<file path="config.mk">
export PLATFORM = ihp-sg13g2
export DESIGN_NAME = add_4
export DESIGN_NICKNAME = d
export VERILOG_FILES = /design/src/rtl/add_4_pkg.sv /design/src/rtl/full_adder.sv /design/src/rtl/add_4.sv
export SDC_FILE = /design/constraint.sdc
export NUM_CORES = 1
export LEC_CHECK = 0
export ABC_AREA = 0
export BUFFER_PORTS_ARGS = -buffer_cell sg13g2_buf_2
export CAP_MARGIN = 10
export CORE_AREA = 22 22 85 88
export DETAILED_ROUTE_END_ITERATION = 12
export DIE_AREA = 0 0 107 110
export GPL_TIMING_DRIVEN = 1
export MAX_ROUTING_LAYER = Metal4
export PLACE_DENSITY = 0.41
export RECOVER_POWER = 50
export SLEW_MARGIN = 30
export SYNTH_ARGS = -nofsm -noshare
export SYNTH_HDL_FRONTEND = slang
export SYNTH_SLANG_ARGS = --single-unit
</file>
<file path="constraint.sdc">
create_clock -name clk -period 0.8 [get_ports clk]
set_clock_uncertainty 0.2 [all_clocks]
set_input_delay 0.04 -clock clk [delete_from_list [all_inputs] [get_ports clk]]
set_output_delay 0.04 -clock clk [all_outputs]
set_load 0.01 [all_outputs]
</file>
<file path="src/rtl/add_4_pkg.sv">
`default_nettype none
// ============================================================================
// Module      : add_4_pkg
// Description : Shared constants for the registered ripple-carry adder slice.
// Revision    : 1.0 - initial release
// ============================================================================
package add_4_pkg;

    // Operand/sum width the adder is built and verified at.
    localparam int C_WIDTH_DEFAULT = 4;

    // Value driven on the registered carry-out while held in reset.
    localparam logic C_CO_RESET = 1'b0;

endpackage : add_4_pkg
`default_nettype wire

</file>
<file path="src/rtl/full_adder.sv">
`default_nettype none
// ============================================================================
// Module      : full_adder
// Description : One-bit combinational full adder, one link of the ripple chain.
// Revision    : 1.0 - initial release
// ============================================================================
module full_adder (
    input  logic a,
    input  logic b,
    input  logic ci,
    output logic s,
    output logic co
);

    // Sum is the odd-parity of the three inputs.
    assign s  = a ^ b ^ ci;

    // Carry is the majority of the three inputs.
    assign co = (a & b) | (a & ci) | (b & ci);

endmodule : full_adder
`default_nettype wire

</file>
<file path="src/rtl/add_4.sv">
`default_nettype none
// ============================================================================
// Module      : add_4
// Description : Registered WIDTH-bit ripple-carry adder, {co,sum} = A+B+cin,
//               one result per clock with a single cycle of latency.
// Revision    : 1.0 - initial release
// ============================================================================
module add_4
    import add_4_pkg::*;
#(
    parameter int WIDTH = C_WIDTH_DEFAULT
) (
    input  logic             clk,
    input  logic             rst_n,
    input  logic             cin,
    input  logic [WIDTH-1:0] A,
    input  logic [WIDTH-1:0] B,
    output logic [WIDTH-1:0] sum,
    output logic             co
);

    // Ripple carry nets: w_carry[0] is the carry-in, w_carry[WIDTH] the carry-out.
    logic [WIDTH:0]   w_carry;
    logic [WIDTH-1:0] w_sum;

    logic [WIDTH-1:0] r_sum;
    logic             r_co;

    assign w_carry[0] = cin;

    // One full adder per bit; each stage consumes the carry of the stage below.
    generate
        for (genvar gi = 0; gi < WIDTH; gi++) begin : g_stage
            full_adder u_fa (
                .a  (A[gi]),
                .b  (B[gi]),
                .ci (w_carry[gi]),
                .s  (w_sum[gi]),
                .co (w_carry[gi+1])
            );
        end
    endgenerate

    // Capture the ripple result each edge; reset wins over a new capture.
    always_ff @(posedge clk) begin
        if (!rst_n) begin
            r_sum <= '0;
            r_co  <= C_CO_RESET;
        end else begin
            r_sum <= w_sum;
            r_co  <= w_carry[WIDTH];
        end
    end

    assign sum = r_sum;
    assign co  = r_co;

endmodule : add_4
`default_nettype wire

</file>
==> results of run 1 <==
worst max-delay path by stage:
stage	from	to	slack [ns]	cells after the start
floorplan	B[0]	sum[3]$_SDFF_PN0_	-0.05	5
global placement	B[0]	sum[3]$_SDFF_PN0_	-0.17	6
finish	B[1]	sum[3]$_SDFF_PN0_	-0.01	6
global route	B[1]	sum[3]$_SDFF_PN0_	-0.05	6
detailed placement	B[0]	sum[3]$_SDFF_PN0_	-0.16	6
CTS	A[1]	sum[3]$_SDFF_PN0_	-0.004	6
cell families (layout without fill, tap and decap cells):
| kind of cell | after synthesis | in the layout | share of synthesized area [%] |
|---|---|---|---|
| other | 1 | 5 | 1.34 |
| buffers and inverters | 3 | 31 | 3.02 |
| xor gates and xnor gates | 6 | 6 | 16.1 |
| and+or+nand+nor | 9 | 9 | 13.4 |
| AOI/OAI and AO/OA | 10 | 10 | 20.8 |
| DFF | 5 | 5 | 45.3 |
timing repair:
item	CTS	global route
endpoints found under the hold margin	5	5
resized for setup	6	2
pin swaps	5	5
endpoints found under the setup margin	2	2
metal layers:
| layer | vias to the layer above | global-route usage, % | part of all wire [%] |
|---|---|---|---|
| Metal5 | - | - | 0 |
| Metal4 | 0 | 0 | 0 |
| Metal2 | 111 | 4.98 | 67 |
| Metal3 | 0 | 2.10 | 33 |
| Metal1 | 173 | - | - |
final cells by class:
class                      count  area [um^2]
clock buffer                   3         27.2
fill                         299         3120
tie                            5         36.3
timing repair buffer          24          318
multi-input combinational     25          276
clock inverter                 1         5.44
inverter                       3         16.3
sequential                     5          245
critical path, stage by stage:
cell and delay [ns]:
buf_16 0.06, a22oi_1 0.09, a21o_2 0.15, a21oi_2 0.08, or3_1 0.16, a21oi_2 0.06
layout by cell type (no fill, tap or decap), drive strengths merged:
cell and instances:
tiehi 5, nor2 5, nand2 2, a21o 2
buf 27, or3 1, dfrbpq 5, o21ai 4
inv 4, a21oi 3, or2 1, xnor2 5
xor2 1, a22oi 1
power by group:
group	internal (W)	switching [W]	total, W
clock	0.0000771	0.0000574	0.000135
combinational	0.0000849	0.0000565	0.000141
sequential	0.000368	0.00000286	0.000371
total	0.000530	0.000117	0.000647
registers in the layout (all words and copies together) (netlist names):
| register | flops |
|---|---|
| co | 1 |
| sum | 4 |
per-stage QoR:
step,total power [W],instances,area [um^2]
finish,0.000647,66,924
detailed placement,0.000493,62,771
floorplan,0.000434,38,570
global placement,0.000494,62,771
CTS,0.000653,66,905
global route,0.000687,66,924
==> impl_results.md, run 1 <==
- Status: finished with violations
- Failing checks: negative hold slack, negative setup slack
- Clock buffer depth: 2
- Setup TNS: -0.0125 ns
- Share of cells above drive strength 1: 27.3%
- Synth area leader: dfrbpq_1
- Synth Flop Type: dfrbpq_1
- Max_cap viols: 0
- Sequential area share after synthesis: a little under half
- Cell Pwr Density: between 700 and 800 nW/um^2
- Clock-pin slew on the worst setup and hold paths: ~0.030 ns
- Rel. slew slack: about 96%
- Drt total wl: 1190 um
- Ant diodes: 0
- Final Hold Viols: 5
- Die Y: between 100 and 150 um
- Final Core Density: 22.9%
- Nets: 78
- Hold Path Sink: co$_SDFF_PN0_
- Initial antenna violation count: 0
- Clock Sinks: 5
- Number of global-route vias before repair: ~340
- Maximum vdd drop: between 0.4 and 0.5 mV
- Pins over their fanout limit: 0
- Setup ws final: -0.0125 ns
- Pre-CTS setup slack: -0.162 ns
- Tapcells: 0
- Crit path capture type: register
- Worst endpoint required time: 0.62 ns
- Period Utilization, post-route: 102%
- RePlAce Congestion: roughly 0.55
- Syn. warnings: 1
- # Post-CTS Setup Buffers: 0
- Die Footprint: around 12000 um^2
- Area share of the largest cell type after synthesis: 45.3%
- # setup viols final: 1
- Top Ports: 16
- ANT nets after route: 0
- RSZ-0062 raised after global routing: true
- Hold Path Class: in -> reg
- Root buf cell: buf_2
- Synthesized area: approximately 540 um^2
- Worst Max-Slew Pin Slew: about 0.10 ns
- Die width: between 100 and 150 um
- WHS: -0.0902 ns
- Core Region: a little over 4000 um^2
- Static Leak: roughly 200 nW
- GRT overflow: 0
- CTS tree: done
- WL/cell: ~18 um
- Vias/cell: around 4.3
- IO buf count: 15
- CTS buffer count: 3
- WL Metal2: between 800 and 900 um
- Min-delay src: A[3]
- Number of DRC markers in iteration 0: 18
- Area Growth Syn to Fin: 70.8%
- Achievable Freq: around 1.2 GHz
- Via count: ~280
- Fin. max-slew vios: 0
- Global-route usage over all layers: under 10%
- H-tree depth: 1
- Largest net degree at the start of global routing: 6
- Synth Area per Inst: between 15 and 20 um^2
- Initial Utilization: ~13%
- Mapped Cells: 34
- Post-synth top cells: 5 x dfrbpq_1, 5 x nor2_1, 5 x xnor2_1, 4 x o21ai_1, 3 x inv_1
- Pre-antenna DRT Iters: 4
- CP Max Fanout: 3
- Setup Crit Path Kind: in -> reg
- Library cells used by synthesis: 15
- Tmin final: ~0.81 ns
- First-pass GRT wire length: between 2000 and 2500 um
- CP arrival: 0.63 ns
- Largest cells by area after synthesis: dfrbpq_1 45%, xnor2_1 13%, nor2_1 6.7%
- Drt drc: 0
- Register bit total from synthesis: 5
- Standard-cell row count: 17
- Metal3 Wirelength: 388 um
- CP Launch Type: input pin
- Wire length on Metal4: 0 um
- Hold path cells: 3
(Power assumes the default switching activity.)
==> run 2, diff against run 1 <==
PLACE_DENSITY = 0.38   (was 0.41)
==> impl_results.md, run 2 (synthesized netlist as in run 1, its figures left out) <==
- Area Growth Syn to Fin: 57.4%
- Crit path max-delay cell type: or3_1
- Root buf cell: buf_2
- Final Hold Viols: 5 (unchanged)
- Number of DRC markers in iteration 0: 8 (-10)
- CP Max Fanout: 3 (unchanged)
- Maximum vdd drop: 0.817 mV (+100%)
- CP max stage delay: 0.16 ns (about the same)
- Hold path cells: 3 (unchanged)
- CP Launch Type: input pin
- Via count: 262 (-7.7%)
- Die width: 107 um (unchanged)
- Number of global-route vias before repair: 304 (-11%)
- Crit path top cell by count: a21oi_2
- Wire length on Metal4: 0 um (unchanged)
- Worst Setup SP: B[1]
- Largest net degree at the start of global routing: 6 (unchanged)
- Clock-pin slew on the worst setup and hold paths: 0.03 ns (about the same)
- RePlAce Congestion: 0.583 (+5.5%)
- Static Leak: 201 nW (+1.5%)
- CTS buffer count: 3 (unchanged)
- Tapcells: 0 (unchanged)
- Cell Chain, Critical Path: buf_2 > a22oi_1 > a21o_2 > a21oi_2 > or3_1 > a21oi_2
- Crit path capture type: register
- Initial Utilization: 13.4% (unchanged)
- Drt total wl: 1150 um (-3.3%)
- CP delay by family, top: compound AO/OA/AOI/OAI gates
- Pins over their fanout limit: 0 (unchanged)
- Pre-CTS setup slack: -0.158 ns (+0.00325 ns)
- Top Ports: 16 (unchanged)
- ANT nets after route: 0 (unchanged)
- Initial antenna violation count: 0 (unchanged)
- Highest-count cells in the layout ignoring fill and taps: 11 x buf_2, 11 x buf_1, 5 x xnor2_1, 5 x dfrbpq_1, 5 x tiehi
- Share of cells above drive strength 1: 28.1% (+0.85 points)
- First-pass GRT wire length: 1760 um (-16%)
- Die Y: 110 um (unchanged)
- Rel. slew slack: 95.7% (-0.15 points)
- Hold Path Class: in -> reg
- Failing checks: negative hold slack, negative setup slack
- WL/cell: 18.0 um (-0.25%)
- # fillers: 303 (+1.3%)
- Pre-antenna DRT Iters: 2 (-2)
- Worst endpoint required time: 0.62 ns (about the same)
- RSZ-0062 raised after global routing: true
- Setup Crit Path Kind: in -> reg
- Standard-cell row count: 17 (unchanged)
- Max reg flops: 4 (unchanged)
- Vias/cell: 4.09 (-4.9%)
- Status: finished with violations
- H-tree depth: 1 (unchanged)
- GRT overflow: 0 (unchanged)
- Design Power: 0.000633 W (-2.2%)
- Core Region: 4040 um^2 (unchanged)
- Metal3 Wirelength: 463 um (+19%)
- Nets: 76 (-2.6%)
- Final cell count without fillers: 64 (-3.0%)
- Global-route usage over all layers: 2.10% (-0.24 points)
- IO buf count: 15 (unchanged)
- Worst Max-Slew Pin Slew: 0.108 ns (+0.00372 ns)
- Ant diodes: 0 (unchanged)
- # Post-CTS Setup Buffers: 0 (unchanged)
- WP buf/inv: 1 (unchanged)
- CP arrival: 0.63 ns (about the same)
- Cell Pwr Density: 744 nW/um^2 (+6.2%)
- WL Metal2: 688 um (-14%)
- Achievable Freq: 1.24 GHz (+0.79%)
- Critical Path Stages: 6 (unchanged)
- Period Utilization, post-route: 101% (-0.79 points)
- WHS: -0.0988 ns (-0.00856 ns)
- Placed Cells: 60 (-3.2%)
- Max_cap viols: 0 (unchanged)
- Die Footprint: 11800 um^2 (unchanged)
- Clock Sinks: 5 (unchanged)
- Drt drc: 0 (unchanged)
- Fin. max-slew vios: 0 (unchanged)
- Detail Placement HPWL: a little under 1000 um
- Clock buffer depth: 2 (unchanged)
- Tmin final: 0.806 ns (-0.00636 ns)
- CTS tree: done
- Critical path endpoint: sum[3]$_SDFF_PN0_
- # setup viols final: 1 (unchanged)
- Setup ws final: -0.00615 ns (+0.00636 ns)
-- run 2: tightest hold or removal path: cells and delay by family --
kind	cells	cell delay [ns]
AOI/OAI and AO/OA	1	0.06
and+or+nand+nor	1	0.04
buffers and inverters	1	0.06
-- run 2: final cells by class --
class	instances	area, um^2	area share, %
Timing Repair Buffer	22	245	28.8
Clock buffer	3	27.2	3.20
Inverter	3	16.3	1.92
Multi-Input combinational cell	25	276	32.4
Clock inverter	1	5.44	0.640
Sequential cell	5	245	28.8
Tie cell	5	36.3	4.26
-- run 2: stage by stage --
| step | TNS, ns | cell area [um^2] | utilization, % |
|---|---|---|---|
| 2_1_floorplan | -0.0582 | 570 | - |
| 3_3_place_gp | -0.417 | 757 | 18.7 |
| 3_5_place_dp | -0.411 | 757 | 18.7 |
| 5_1_grt | -0.0552 | 851 | 21.1 |
| 4_1_cts | 0 | 833 | 20.6 |
| 6_report | -0.00615 | 851 | 21.1 |
-- run 2: what timing repair did --
item,in CTS,in global routing
pin swaps,5,6
endpoints found under the setup margin,1,2
hold endpoints to repair,5,5
resized for setup,3,2
-- run 2: worst min path at each step --
stage	from	slack, ns	end
6_report	A[3]	-0.1	co$_SDFF_PN0_
5_1_grt	rst_n	-0.08	sum[3]$_SDFF_PN0_
4_1_cts	A[3]	-0.1	co$_SDFF_PN0_
3_5_place_dp	A[3]	0.05	co$_SDFF_PN0_
3_3_place_gp	A[3]	0.05	co$_SDFF_PN0_
2_1_floorplan	A[3]	-0.04	co$_SDFF_PN0_
-- run 2: layer usage --
metal / global-route usage, % / vias up / part of all wire (%)
Metal5: - / - / 0
Metal4: 0 / 0 / 0
Metal3: 2.23 / 0 / 40
Metal2: 4.04 / 93 / 60
Metal1: - / 169 / -
-- run 2: where the power goes --
group	internal, W	switching [W]
sequential	0.000368	0.00000267
clock	0.0000771	0.0000589
combinational	0.0000705	0.0000556
total	0.000516	0.000117
